$ cat src/rtl/i2s_tx.sv
// I2S transmitter for the CS4344 DAC: one 24-bit sample per 256-clk frame, SCLK = clk/4, LRCK = clk/256.
// Build option I2S_TX_MONO_DUP_EN: when defined, the right channel carries the same sample as the left.
module i2s_tx (
  input  logic        clk,
  input  logic        rst,
  input  logic [23:0] din,
  input  logic        din_valid,
  output logic        tx_lrck,
  output logic        tx_sclk,
  output logic        tx_sdout,
  output logic        frame_start,
  output logic        underrun
);

  localparam int unsigned FRAME_LEN = 256;
  localparam int unsigned CNT_W     = $clog2(FRAME_LEN);
  localparam int unsigned DW        = 24;
  localparam int unsigned SLOT_W    = 5;

  logic [CNT_W-1:0]  cnt_q, cnt_d;
  logic [DW-1:0]     hold_q, hold_d;
  logic [DW-1:0]     left_q, left_d;
  logic [DW-1:0]     right_q, right_d;
  logic              fresh_q, fresh_d;
  logic              load_q, load_d;
  logic              ur_pend_q, ur_pend_d;
  logic              lrck_q, lrck_d;
  logic              sclk_q, sclk_d;
  logic              sdout_q, sdout_d;
  logic              fs_q, fs_d;
  logic              ur_q, ur_d;

  logic              wrap_c;
  logic [DW-1:0]     next_word_c;
  logic [DW-1:0]     cur_word_c;
  logic [SLOT_W-1:0] slot_c;
  logic [SLOT_W-1:0] bit_idx_c;

  // Next-state: sample buffering, frame load and slot serialization
  always_comb begin
    cnt_d     = cnt_q + CNT_W'(1);
    hold_d    = hold_q;
    left_d    = left_q;
    right_d   = right_q;
    fresh_d   = fresh_q;
    ur_pend_d = ur_pend_q;
    sdout_d   = 1'b0;

    wrap_c      = (cnt_q == CNT_W'(FRAME_LEN - 1));
    next_word_c = din_valid ? din : hold_q;
    load_d      = wrap_c;

    if (din_valid) begin
      hold_d  = din;
      fresh_d = 1'b1;
    end

    // A strobe coinciding with the load bypasses straight into the frame
    if (wrap_c) begin
      left_d    = next_word_c;
`ifdef I2S_TX_MONO_DUP_EN
      right_d   = next_word_c;
`else
      right_d   = '0;
`endif
      fresh_d   = 1'b0;
      ur_pend_d = !fresh_q && !din_valid;
    end

    // Pulses land one clk after the load edge, together with LRCK falling
    fs_d = load_q;
    ur_d = load_q && ur_pend_q;

    lrck_d     = cnt_q[CNT_W-1];
    sclk_d     = cnt_q[1];
    slot_c     = cnt_q[CNT_W-2:2];
    cur_word_c = cnt_q[CNT_W-1] ? right_q : left_q;
    bit_idx_c  = SLOT_W'(DW) - slot_c;
    if ((slot_c >= SLOT_W'(1)) && (slot_c <= SLOT_W'(DW))) begin
      sdout_d = cur_word_c[bit_idx_c];
    end
  end

  always_ff @(posedge clk or posedge rst) begin
    if (rst) begin
      cnt_q     <= '0;
      hold_q    <= '0;
      left_q    <= '0;
      right_q   <= '0;
      fresh_q   <= 1'b0;
      load_q    <= 1'b0;
      ur_pend_q <= 1'b0;
      lrck_q    <= 1'b0;
      sclk_q    <= 1'b0;
      sdout_q   <= 1'b0;
      fs_q      <= 1'b0;
      ur_q      <= 1'b0;
    end else begin
      cnt_q     <= cnt_d;
      hold_q    <= hold_d;
      left_q    <= left_d;
      right_q   <= right_d;
      fresh_q   <= fresh_d;
      load_q    <= load_d;
      ur_pend_q <= ur_pend_d;
      lrck_q    <= lrck_d;
      sclk_q    <= sclk_d;
      sdout_q   <= sdout_d;
      fs_q      <= fs_d;
      ur_q      <= ur_d;
    end
  end

  assign tx_lrck     = lrck_q;
  assign tx_sclk     = sclk_q;
  assign tx_sdout    = sdout_q;
  assign frame_start = fs_q;
  assign underrun    = ur_q;

endmodule

$ cat config.mk
export PLATFORM = asap7
export DESIGN_NAME = i2s_tx
export DESIGN_NICKNAME = d
export VERILOG_FILES = /design/src/rtl/i2s_tx.sv
export SDC_FILE = /design/constraint.sdc
export NUM_CORES = 1
export LEC_CHECK = 0
export BUFFER_PORTS_ARGS = -buffer_cell BUFx3_ASAP7_75t_R
export CAP_MARGIN = 15
export CORE_MARGIN = 2
export CORE_UTILIZATION = 59
export CORNER = BC
export DETAILED_ROUTE_END_ITERATION = 12
export PLACE_DENSITY = 0.91
export SYNTH_ARGS = -nofsm -noshare
export SYNTH_HDL_FRONTEND = slang
export SYNTH_SLANG_ARGS = --single-unit
$ cat constraint.sdc
# times in ps, capacitances in fF
create_clock -name clk -period 270 [get_ports clk]
set_input_delay 13.5 -clock clk [delete_from_list [all_inputs] [get_ports clk]]
set_output_delay 13.5 -clock clk [all_outputs]
set_load 1 [all_outputs]
==> results_dict.tcl, run 1 <==
set metrics [dict create \
    timing.slew.headroom_pct 26.8 \
    critical_path.max_stage_delay_ps 57 \
    wire_per_inst_um 1.59 \
    worst_r2r_path_depth 6 \
    worst_skew_pair_later_pin_latency_ps 45 \
    area_delta_synth_final_pct 29.1 \
    ctsHtreeMaxLevel 3 \
    cp_data_arrival_time_ps 266 \
    failing_checks "negative hold slack" \
    hold_violations 1 \
    cp-end-kind "flip-flop" \
    clockRootBuffer "BUFx2_ASAP7_75t_R" \
    grt_overflow 0 \
    cts_tree "built" \
    sw_frac_of_total_pct 28.5 \
    drc 0 \
    r2r_setup_slack_ps 36 \
    power.density_cell_area_nw_per_um2 10700 \
    detail_route.vias_per_cell 6.07 \
    buffer_ports.inserted 31 \
    floorplan.die.width_um 12.5 \
    die-area_sq_um 155 \
    postSynthRegisterBits 64 \
    yosysWarningCount 1 \
    die_h_um 12.5 \
    synth.avg_cell_area_sq_um 0.163 \
    hpwlAfterDp_um 493 \
    final.setup.worst_slack_ps 36.2 \
    crit_family "simple AND/OR/NAND/NOR gates" \
    ys_seq_area_share_pct 57.4 \
    status "complete, but fails checks" \
    r2r-end "left_q[13]" \
    post_synth_num_cell_types 29 \
    setup_skew_ps 3.72 \
    crit_path_max_delay_cell_type "DFFASRHQNx1_ASAP7_75t_R" \
    floorplan.io_pins 32 \
    core_region_area_sq_um 67.8 \
    clock_path_buffers 2 \
    max-vdd-ir-drop_mv 3.08 \
    fin_hold_ws_ps -2.06 \
    crit_type "flip-flop to flip-flop" \
    fin_crit_sh_pct 86.6 \
    postRouteAntennaNets 0 \
    hold_class "input port to asynchronous set/reset pin" \
    power.static_leakage_uw 0.0265 \
    rsz0062_at_grt "false" \
    share_seq_of_total_power_pct 42.8 \
    share_of_final_layout_standard_cells_stronger_than_drive_strength_1_pct 38.4 \
    cts-buffers-inserted 9 \
    crit_path_cells "OR5x1, OR3x1, OR2x2, BUFx6f, NAND2x1, OA21x2" \
    detailedRoute.firstIterationViolations 108 \
    antennaDiodeCount 0 \
    numClockSinks 64 \
    initial_core_utilization_pct 62.3 \
    worst_slack_at_placement_ps 43.4 \
    wl_um 764 \
    startpoint_type "flip-flop" \
    grt_max_degree 65 \
    net-switching-power_uw 167 \
    cells_after_synth 259 \
    rows 30 \
    internal_power_uw 419 \
    min_period_ps 234 \
    track_usage_pct 6.33 \
    drt_pass1_iterations 4 \
    clk_pin_slew_ps 23 \
    setup_total_negative_slack_ps 0 \
    final_number_of_max_transition_violations 0 \
    cp_max_fo 28 \
    max_slew.worst_pin.slew_ps 234 \
    post-cts-setup-buffer-count 0 \
    maxCapViolCount 0 \
    most_frequent_standard_cell_in_the_layout_excluding_fill_and_tap_cells "BUFx2_ASAP7_75t_R" \
    power.combinational.fraction_pct 12.7 \
    weighted_congestion_at_the_end_of_routability_driven_global_placement 0.545 \
    clock.fmax_mhz 4280 \
    regToRegStartpoint "cnt_q[1]" \
    synth.cell_area_sq_um 42.3 \
    grt_first_pass_wirelength_um 1260 \
    fillCellCount 294 \
    first_global_vias 2694 \
    vias 2907 \
    largest_registers "hold_q (24), left_q (24), cnt_q (8)" \
    cp.required_ps 302 \
    final_cell_mix "BUFx2_ASAP7_75t_R, DFFASRHQNx1_ASAP7_75t_R, TIEHIx1_ASAP7_75t_R, BUFx3_ASAP7_75t_R" \
    finish.net_count 441 \
    worst-path-buf-inv 1 \
    setup_viol_count_final 0 \
    clock_network_power_share_pct 44.5 \
]
Yosys cell counts, drive strengths merged:
library cell	count	area [sq um]
AO211	1	0.233
XOR2	3	0.481
AND3	6	0.525
OR3	13	1.18
OR2	4	0.350
OR5	1	0.117
NOR2	28	2.45
OR4	1	0.102
TIEHI	1	0.0437
NAND2	20	1.75
AND5	2	0.233
INV	23	1.02
AO21	28	2.45
AOI211	1	0.175
BUF	14	1.40
OAI21	4	0.467
AO32	1	0.117
DFFASRHQN	64	24.3
AO221	1	0.146
XNOR2	5	0.802
AND4	2	0.204
AO222	2	0.350
AND2	6	0.525
OA21	26	2.65
AOI21	2	0.233
layer usage:
metal  routed length [um]  vias up  track usage (%)
M7                      0        -                0
M6                      0        0                0
M5                     27        0             2.61
M4                     77       27             2.50
M3                    394      157             12.8
M2                    264     1623             13.1
M1                      -     1100                -
worst register-to-register path, stage by stage, from the launching register on:
cell                     delay, ps
DFFASRHQNx1_ASAP7_75t_R         57
OR5x1_ASAP7_75t_R               44
OR3x1_ASAP7_75t_R               26
OR2x2_ASAP7_75t_R               30
BUFx6f_ASAP7_75t_R              27
NAND2x1_ASAP7_75t_R             21
OA21x2_ASAP7_75t_R              17
metrics by stage:
step	util, %	total power [uW]	area, sq um	cells	hold slack (ps)
6_report	80.5	587	54.6	479	-2.06
5_1_grt	80.5	603	54.6	479	0.195
4_1_cts	79.3	581	53.8	468	0.102
3_5_place_dp	71.7	312	48.6	404	28.5
3_3_place_gp	71.7	312	48.6	404	28.5
2_1_floorplan	-	298	45.0	322	17.2
cell type report:
| type | instances | area [sq um] | share of cell area, % |
|---|---|---|---|
| Sequential cell | 64 | 24.3 | 44.4 |
| Multi-Input combinational cell | 157 | 15.5 | 28.5 |
| Timing Repair Buffer | 95 | 7.51 | 13.8 |
| Clock buffer | 15 | 1.62 | 2.96 |
| Inverter | 23 | 1.04 | 1.90 |
| Tap cell | 60 | 1.75 | 3.21 |
| Clock inverter | 1 | 0.0729 | 0.134 |
| Tie cell | 64 | 2.80 | 5.13 |
repair_timing:
item,4_1_cts,5_1_grt
resized for setup,0,0
endpoints found under the hold margin,41,11
hold buffers,48,11
power groups by stage:
stage,combinational (uW),clock [uW],sequential (uW)
after floorplan,39.9,0,258
after global placement,53.6,0,258
after detailed placement,54.2,0,258
after CTS,69.4,261,251
after global routing,78.3,273,252
final,74.7,261,251
kinds of logic (layout without fill, tap and decap cells):
kind of cell    count (synthesis)  count (layout)  synth area share (%)
simple gates                   83              83                  17.6
flops                          64              64                  57.4
compound gates                 66              66                  16.1
buf+inv                        37             134                  5.73
other cells                     1              64                 0.103
xor+xnor                        8               8                  3.04
how the worst max path moves through the flow:
stage	startpoint	endpoint	depth (start not counted)	slack, ps
floorplan	cnt_q[4]	left_q[19]	9	42
global placement	cnt_q[1]	left_q[12]	6	48
detailed placement	cnt_q[1]	left_q[11]	6	43
CTS	cnt_q[1]	left_q[11]	6	38
global route	cnt_q[1]	left_q[11]	6	30
finish	cnt_q[1]	left_q[13]	6	36
(Power assumes the default switching activity.)
==> run 2, diff against run 1 <==
--- a/config.mk
+++ b/config.mk
@@ -11,6 +11,7 @@
 export CORE_UTILIZATION = 59
 export CORNER = BC
 export DETAILED_ROUTE_END_ITERATION = 12
+export HOLD_SLACK_MARGIN = 2.0
 export PLACE_DENSITY = 0.91
 export SYNTH_ARGS = -nofsm -noshare
 export SYNTH_HDL_FRONTEND = slang
==> run 2 against run 1 <==
Compared with the run above: the flow still finishes with violations (negative hold slack); sequential cell count unchanged; critical path depth stayed put; die area is the same; hold slack better by 1.8 ps; via count rose by 1.9%; fmax down 0.95%; utilization up 1.3 points; count of clock-buffer cells in the layout unchanged; design area up 1.6%; combinational power up 9.4%; largest power group unchanged; register-to-register slack got worse by 2 ps; first-iteration DRC count shrank 3.7%.
==> results_dict.tcl, run 2 (same netlist as run 1, synthesis figures left out) <==
set metrics [dict create \
    status "complete, but fails checks" \
    ctsHtreeMaxLevel 3 \
    rsz0062_at_grt "false" \
    cp_max_fo 28 \
    crit_path_max_delay_cell_type "DFFASRHQNx1_ASAP7_75t_R" \
    worst-path-buf-inv 1 \
    sum_of_routed_wire_segments_on_m2_um 267 \
    crit_family "simple AND/OR/NAND/NOR gates" \
    crit_type "flip-flop to flip-flop" \
    cp.required_ps 301 \
    setup_skew_ps 3.95 \
    postRouteAntennaNets 0 \
    fin_crit_sh_pct 87.4 \
    cts-resized-gates 0 \
    m3_wirelength_um 422 \
    detail_route.vias_per_cell 6.03 \
    detailedRoute.firstIterationViolations 104 \
    critPathCapture "left_q[11]" \
    vias 2963 \
    area_delta_synth_final_pct 31.2 \
    antennaDiodeCount 0 \
    rows 30 \
    hpwlAfterDp_um 493 \
    setup_viol_count_final 0 \
    r2r-end "left_q[11]" \
    die-area_sq_um 155 \
    regToRegStartpoint "cnt_q[0]" \
    worst_skew_pair_later_pin_latency_ps 45 \
    power.static_leakage_uw 0.0270 \
    die_h_um 12.5 \
    core_region_area_sq_um 67.8 \
    cts-buffers-inserted 9 \
    power.density_cell_area_nw_per_um2 10700 \
    clockRootBuffer "BUFx2_ASAP7_75t_R" \
    critical_path.max_stage_delay_ps 58 \
    clock.fmax_mhz 4240 \
    drc 0 \
    most_frequent_standard_cell_in_the_layout_excluding_fill_and_tap_cells "BUFx2_ASAP7_75t_R" \
    floorplan.die.width_um 12.5 \
    clock_path_buffers 2 \
    min_period_ps 236 \
    initial_core_utilization_pct 62.3 \
    wl_um 794 \
    setup_total_negative_slack_ps 0 \
    cts_tree "built" \
    cp-end-kind "flip-flop" \
    grt_overflow 0 \
    finish.net_count 453 \
    max-vdd-ir-drop_mv 3.05 \
    track_usage_pct 6.53 \
    m4_length_um 73 \
    largest_registers "hold_q (24), left_q (24), cnt_q (8)" \
    final_cell_mix "BUFx2_ASAP7_75t_R, DFFASRHQNx1_ASAP7_75t_R, TIEHIx1_ASAP7_75t_R, BUFx3_ASAP7_75t_R" \
    final_number_of_max_transition_violations 0 \
    weighted_congestion_at_the_end_of_routability_driven_global_placement 0.545 \
    startpoint_type "flip-flop" \
    wire_per_inst_um 1.62 \
    drt_pass1_iterations 2 \
    failing_checks "negative hold slack" \
    buffer_ports.inserted 31 \
    fin_hold_ws_ps -0.274 \
    r2r_setup_slack_ps 34 \
    cp_data_arrival_time_ps 267 \
    timing.slew.headroom_pct 28.7 \
    max_slew.worst_pin.slew_ps 228 \
    clk_pin_slew_ps 24 \
    first_global_vias 2767 \
    critPathLaunch "cnt_q[0]" \
    hold_violations 1 \
    floorplan.io_pins 32 \
    numClockSinks 64 \
    maxCapViolCount 0 \
    critical_path_cell_count 6 \
    worst_r2r_path_depth 6 \
    share_of_final_layout_standard_cells_stronger_than_drive_strength_1_pct 40.1 \
    hold_class "input port to asynchronous set/reset pin" \
    crit_path_cells "OR5x1, OR3x1, OR2x2, BUFx6f, NAND2x1, OA21x2" \
    grt_first_pass_wirelength_um 1300 \
    grt_max_degree 65 \
]
run 2: cell count changes in the layout (fill, tap and decap cells not counted), sizes merged:
cell  previous run  this run
BUF            110       122
run 2: report_power, final:
group          internal, uW  switching (uW)  leakage (uW)
sequential              245            5.94       0.00689
combinational          41.2            40.5        0.0188
clock                   138             122       0.00129
total                   424             169        0.0270
run 2: final cells by class:
type / instances / area [sq um]
sequential: 64 / 24.3
timing repair buffer: 107 / 8.38
tap: 60 / 1.75
multi-input combinational: 157 / 15.5
tie: 64 / 2.80
clock inverter: 1 / 0.0729
fill: 281 / 12.3
inverter: 23 / 1.04
clock buffer: 15 / 1.62
run 2: repair_timing:
action / 4_1_cts / 5_1_grt
hold buffers: 60 / 11
setup buffers: 0 / 0
hold endpoints to repair: 41 / 11
run 2: how the worst min path moves through the flow:
| stage | start | to | depth (start not counted) |
|---|---|---|---|
| global placement | din[14] | hold_q[14] | 2 |
| floorplan | din[23] | hold_q[23] | 1 |
| CTS | din[11] | hold_q[11] | 4 |
| detailed placement | din[3] | hold_q[3] | 2 |
| global route | din[22] | hold_q[22] | 4 |
| finish | rst | hold_q[0] | 2 |
run 2: worst reg2reg max path, stage delays in order (launching register included):
cell	delay, ps
DFFASRHQNx1_ASAP7_75t_R	58
OR5x1_ASAP7_75t_R	43
OR3x1_ASAP7_75t_R	26
OR2x2_ASAP7_75t_R	30
BUFx6f_ASAP7_75t_R	27
NAND2x1_ASAP7_75t_R	21
OA21x2_ASAP7_75t_R	17
run 2: metrics by stage:
step	util [%]	cells	total power (uW)	setup slack (ps)	cell area, sq um
floorplan	-	322	298	41.9	45.0
global placement	71.7	404	312	47.8	48.6
detailed placement	71.7	404	312	43.4	48.6
CTS	80.6	480	588	38.2	54.7
global route	81.8	491	612	29.4	55.5
finish	81.8	491	593	33.9	55.5
run 2: per-layer routing:
layer	share of wire, %	track usage (%)
M2	34	13.4
M3	53	13.2
M4	9.2	2.45
M5	3.9	2.91
M6	0	0
M7	0	0
==> run 3, diff against run 2 <==
--- a/config.mk
+++ b/config.mk
@@ -5,6 +5,7 @@
 export SDC_FILE = /design/constraint.sdc
 export NUM_CORES = 1
 export LEC_CHECK = 0
+export ABC_AREA = 1
 export BUFFER_PORTS_ARGS = -buffer_cell BUFx3_ASAP7_75t_R
 export CAP_MARGIN = 15
 export CORE_MARGIN = 2
==> run 3 against run 2 <==
Compared with the run above: sequential share of layout area is 1.9 points lower; highest routed layer unchanged; via count rose by 2.2%; fmax up 7.8%; setup slack gained 17 ps; combinational power increased by 2%; the run now ends clean; clock power hardly changed; synthesized area increased by 9.2%; global-route usage down 0.12 points; non-clock buffer count decreased by 20; power rose by 7.6%; critical path depth up 3.
==> results_dict.tcl, run 3 <==
set metrics [dict create \
    track_usage_pct 6.41 \
    critical_path_cell_count 9 \
    clock_network_power_share_pct 40.8 \
    wl_um 818 \
    final_number_of_max_transition_violations 0 \
    ys_dominant_reg_cell "DFFASRHQNx1_ASAP7_75t_R" \
    grt_first_pass_wirelength_um 1380 \
    timing.slew.headroom_pct 61.7 \
    share_seq_of_total_power_pct 46.2 \
    synth.avg_cell_area_sq_um 0.155 \
    ctsHtreeMaxLevel 3 \
    clk_pin_slew_ps 24 \
    cts_tree "built" \
    hold_violations 0 \
    postRouteAntennaNets 0 \
    crit_family "simple AND/OR/NAND/NOR gates" \
    final.setup.worst_slack_ps 51.0 \
    grt_max_degree 62 \
    max_slew.worst_pin.slew_ps 123 \
    finish.net_count 471 \
    post-synth-top-area-fraction_pct 52.6 \
    maxCapViolCount 0 \
    die-area_sq_um 165 \
    post_synth_num_cell_types 24 \
    totalPowerFinal_uw 638 \
    power.static_leakage_uw 0.0311 \
    hpwlAfterDp_um 543 \
    final_cell_mix "DFFASRHQNx1_ASAP7_75t_R, TIEHIx1_ASAP7_75t_R, BUFx2_ASAP7_75t_R, INVx1_ASAP7_75t_R, NAND2x1_ASAP7_75t_R" \
    cells_after_synth 298 \
    floorplan.io_pins 32 \
    weighted_congestion_at_the_end_of_routability_driven_global_placement 0.572 \
    area_delta_synth_final_pct 25.7 \
    dp_cells 449 \
    detail_route.vias_per_cell 5.90 \
    post-cts-setup-buffer-count 0 \
    postSynthRegisterBits 64 \
    final-seq-area_sq_um 24.3 \
    fin_crit_sh_pct 81.1 \
    rows 32 \
    synth_top_cells_by_area "DFFASRHQNx1_ASAP7_75t_R, NAND2x1_ASAP7_75t_R, OAI21x1_ASAP7_75t_R, OA21x2_ASAP7_75t_R, INVx1_ASAP7_75t_R" \
    floorplan.die.width_um 12.8 \
    critical_path.max_stage_delay_ps 51 \
    drc 0 \
    setup_viol_count_final 0 \
    largest_registers "hold_q (24), left_q (24), cnt_q (8)" \
    hold_class "input port to flip-flop" \
    setup_skew_ps 3.79 \
    yosys-top-cells-count "DFFASRHQNx1_ASAP7_75t_R, INVx1_ASAP7_75t_R, NAND2x1_ASAP7_75t_R, OA21x2_ASAP7_75t_R, OAI21x1_ASAP7_75t_R" \
    cp-end-kind "flip-flop" \
    hold_path_depth 5 \
    worst_r2r_path_depth 9 \
    crit_type "flip-flop to flip-flop" \
    buffer_ports.inserted 31 \
    sw_frac_of_total_pct 26.7 \
    worst_skew_pair_later_pin_latency_ps 45 \
    die_h_um 12.8 \
    net-switching-power_uw 171 \
    status "completed" \
    clock.fmax_mhz 4570 \
    antennaDiodeCount 0 \
    rsz0062_at_grt "false" \
    ys_seq_area_share_pct 52.6 \
    numClockSinks 64 \
    first_global_vias 2952 \
    cp_data_arrival_time_ps 249 \
    share_of_final_layout_standard_cells_stronger_than_drive_strength_1_pct 34.7 \
    power.combinational.fraction_pct 13.0 \
    min_period_ps 219 \
    clockRootBuffer "BUFx2_ASAP7_75t_R" \
    wire_per_inst_um 1.59 \
    vias 3027 \
    drt_pass1_iterations 4 \
    clock_path_buffers 2 \
    startpoint_type "flip-flop" \
    worst-path-buf-inv 1 \
    cp_max_fo 12 \
    timing.critical_path.mode_cell "NAND2x2_ASAP7_75t_R" \
    synth.cell_area_sq_um 46.1 \
    detailedRoute.firstIterationViolations 80 \
    initial_core_utilization_pct 61.1 \
    crit_path_cells "NOR2x1, NAND2x2, NOR2x2, NAND2x2, NOR2x2, NAND2x2, BUFx6f, NAND2x1, OAI21x1" \
    multi_input_comb_area_sq_um 18.2 \
    internal_power_uw 467 \
    synth_most_common_cell "DFFASRHQNx1_ASAP7_75t_R" \
    non_filler_cells_final 513 \
    setup_total_negative_slack_ps 0 \
    cts-buffers-inserted 9 \
    yosysWarningCount 1 \
    power.density_cell_area_nw_per_um2 11000 \
    worst_slack_at_placement_ps 58.6 \
    crit_path_max_delay_cell_type "DFFASRHQNx1_ASAP7_75t_R" \
    cp.required_ps 300 \
    async_set_reset_flop_share_out_of_synthesis_pct 100 \
    max-vdd-ir-drop_mv 2.70 \
    fillCellCount 327 \
    core_region_area_sq_um 75.6 \
    grt_overflow 0 \
    post-synth-top-area-cell "DFFASRHQNx1_ASAP7_75t_R" \
]
[run 3: cell types whose count changed after synthesis, sizes merged, moves of 6 or more]
| cell | before | now |
|---|---|---|
| AND3 | 6 | 0 |
| AO21 | 28 | 19 |
| INV | 23 | 47 |
| NAND2 | 20 | 49 |
| NOR2 | 28 | 20 |
| OAI21 | 4 | 30 |
| OR3 | 13 | 0 |
| XOR2 | 3 | 9 |
[run 3: path summary, 6_finish.rpt]
path                       startpoint           to  slack, ps
min in group asynchronous         rst  frame_start         13
max reg2reg                  cnt_q[0]   left_q[18]         51
min reg2reg                  cnt_q[0]     cnt_q[0]         37
max in group asynchronous         rst   left_q[20]        209
max                          cnt_q[0]   left_q[18]         51
min                           din[22]   hold_q[22]          5
[run 3: kinds of logic after synthesis]
group | share of synthesized area (%)
AOI/OAI and AO/OA | 20.1
xor gates and xnor gates | 3.48
buffers and inverters | 7.99
DFF | 52.6
other | 0.0948
and+or+nand+nor | 15.8
[run 3: layout make-up]
cell class / instances / share of cell area, %
tap: 64 / 3.22
timing repair buffer: 87 / 12.3
clock inverter: 1 / 0.126
tie: 64 / 4.83
inverter: 47 / 3.59
clock buffer: 15 / 2.79
multi-input combinational: 171 / 31.3
sequential: 64 / 41.8
[run 3: timing repair]
item / CTS / global route
hold buffers: 48 / 0
endpoints found under the setup margin: 0 / 0
gates resized for setup: 0 / 0
hold endpoints to repair: 112 / 0
[run 3: routing by layer]
metal	share of wire, %	track usage [%]	vias up	wire [um]
M7	0	0	-	0
M6	0	0	0	0
M5	6.2	3.40	0	51
M4	8.3	1.80	42	68
M3	53	13.2	178	433
M2	32	12.9	1651	265
M1	-	-	1156	-
[run 3: power groups by stage]
stage / Clock (uW) / Sequential, uW / Combinational, uW
after detailed placement: 0 / 303 / 65.4
after CTS: 262 / 295 / 80.8
final: 260 / 295 / 83.0
after global routing: 273 / 295 / 87.2
after floorplan: 0 / 304 / 49.0
after global placement: 0 / 303 / 64.8
[run 3: worst reg2reg max path, stage by stage, from the launching register on]
cell and delay, ps:
DFFASRHQNx1_ASAP7_75t_R 51, NOR2x1_ASAP7_75t_R 22, NAND2x2_ASAP7_75t_R 18, NOR2x2_ASAP7_75t_R 13, NAND2x2_ASAP7_75t_R 15, NOR2x2_ASAP7_75t_R 12
NAND2x2_ASAP7_75t_R 25, BUFx6f_ASAP7_75t_R 27, NAND2x1_ASAP7_75t_R 16, OAI21x1_ASAP7_75t_R 7
[run 3: per-stage QoR]
step / area, sq um / hold WS (ps) / utilization, %
2_1_floorplan: 48.9 / 26.6 / -
3_3_place_gp: 52.8 / 14.0 / 69.9
3_5_place_dp: 52.8 / 14.4 / 69.9
4_1_cts: 58.0 / 2.15 / 76.7
5_1_grt: 58.0 / 2.55 / 76.7
6_report: 58.0 / 4.93 / 76.7
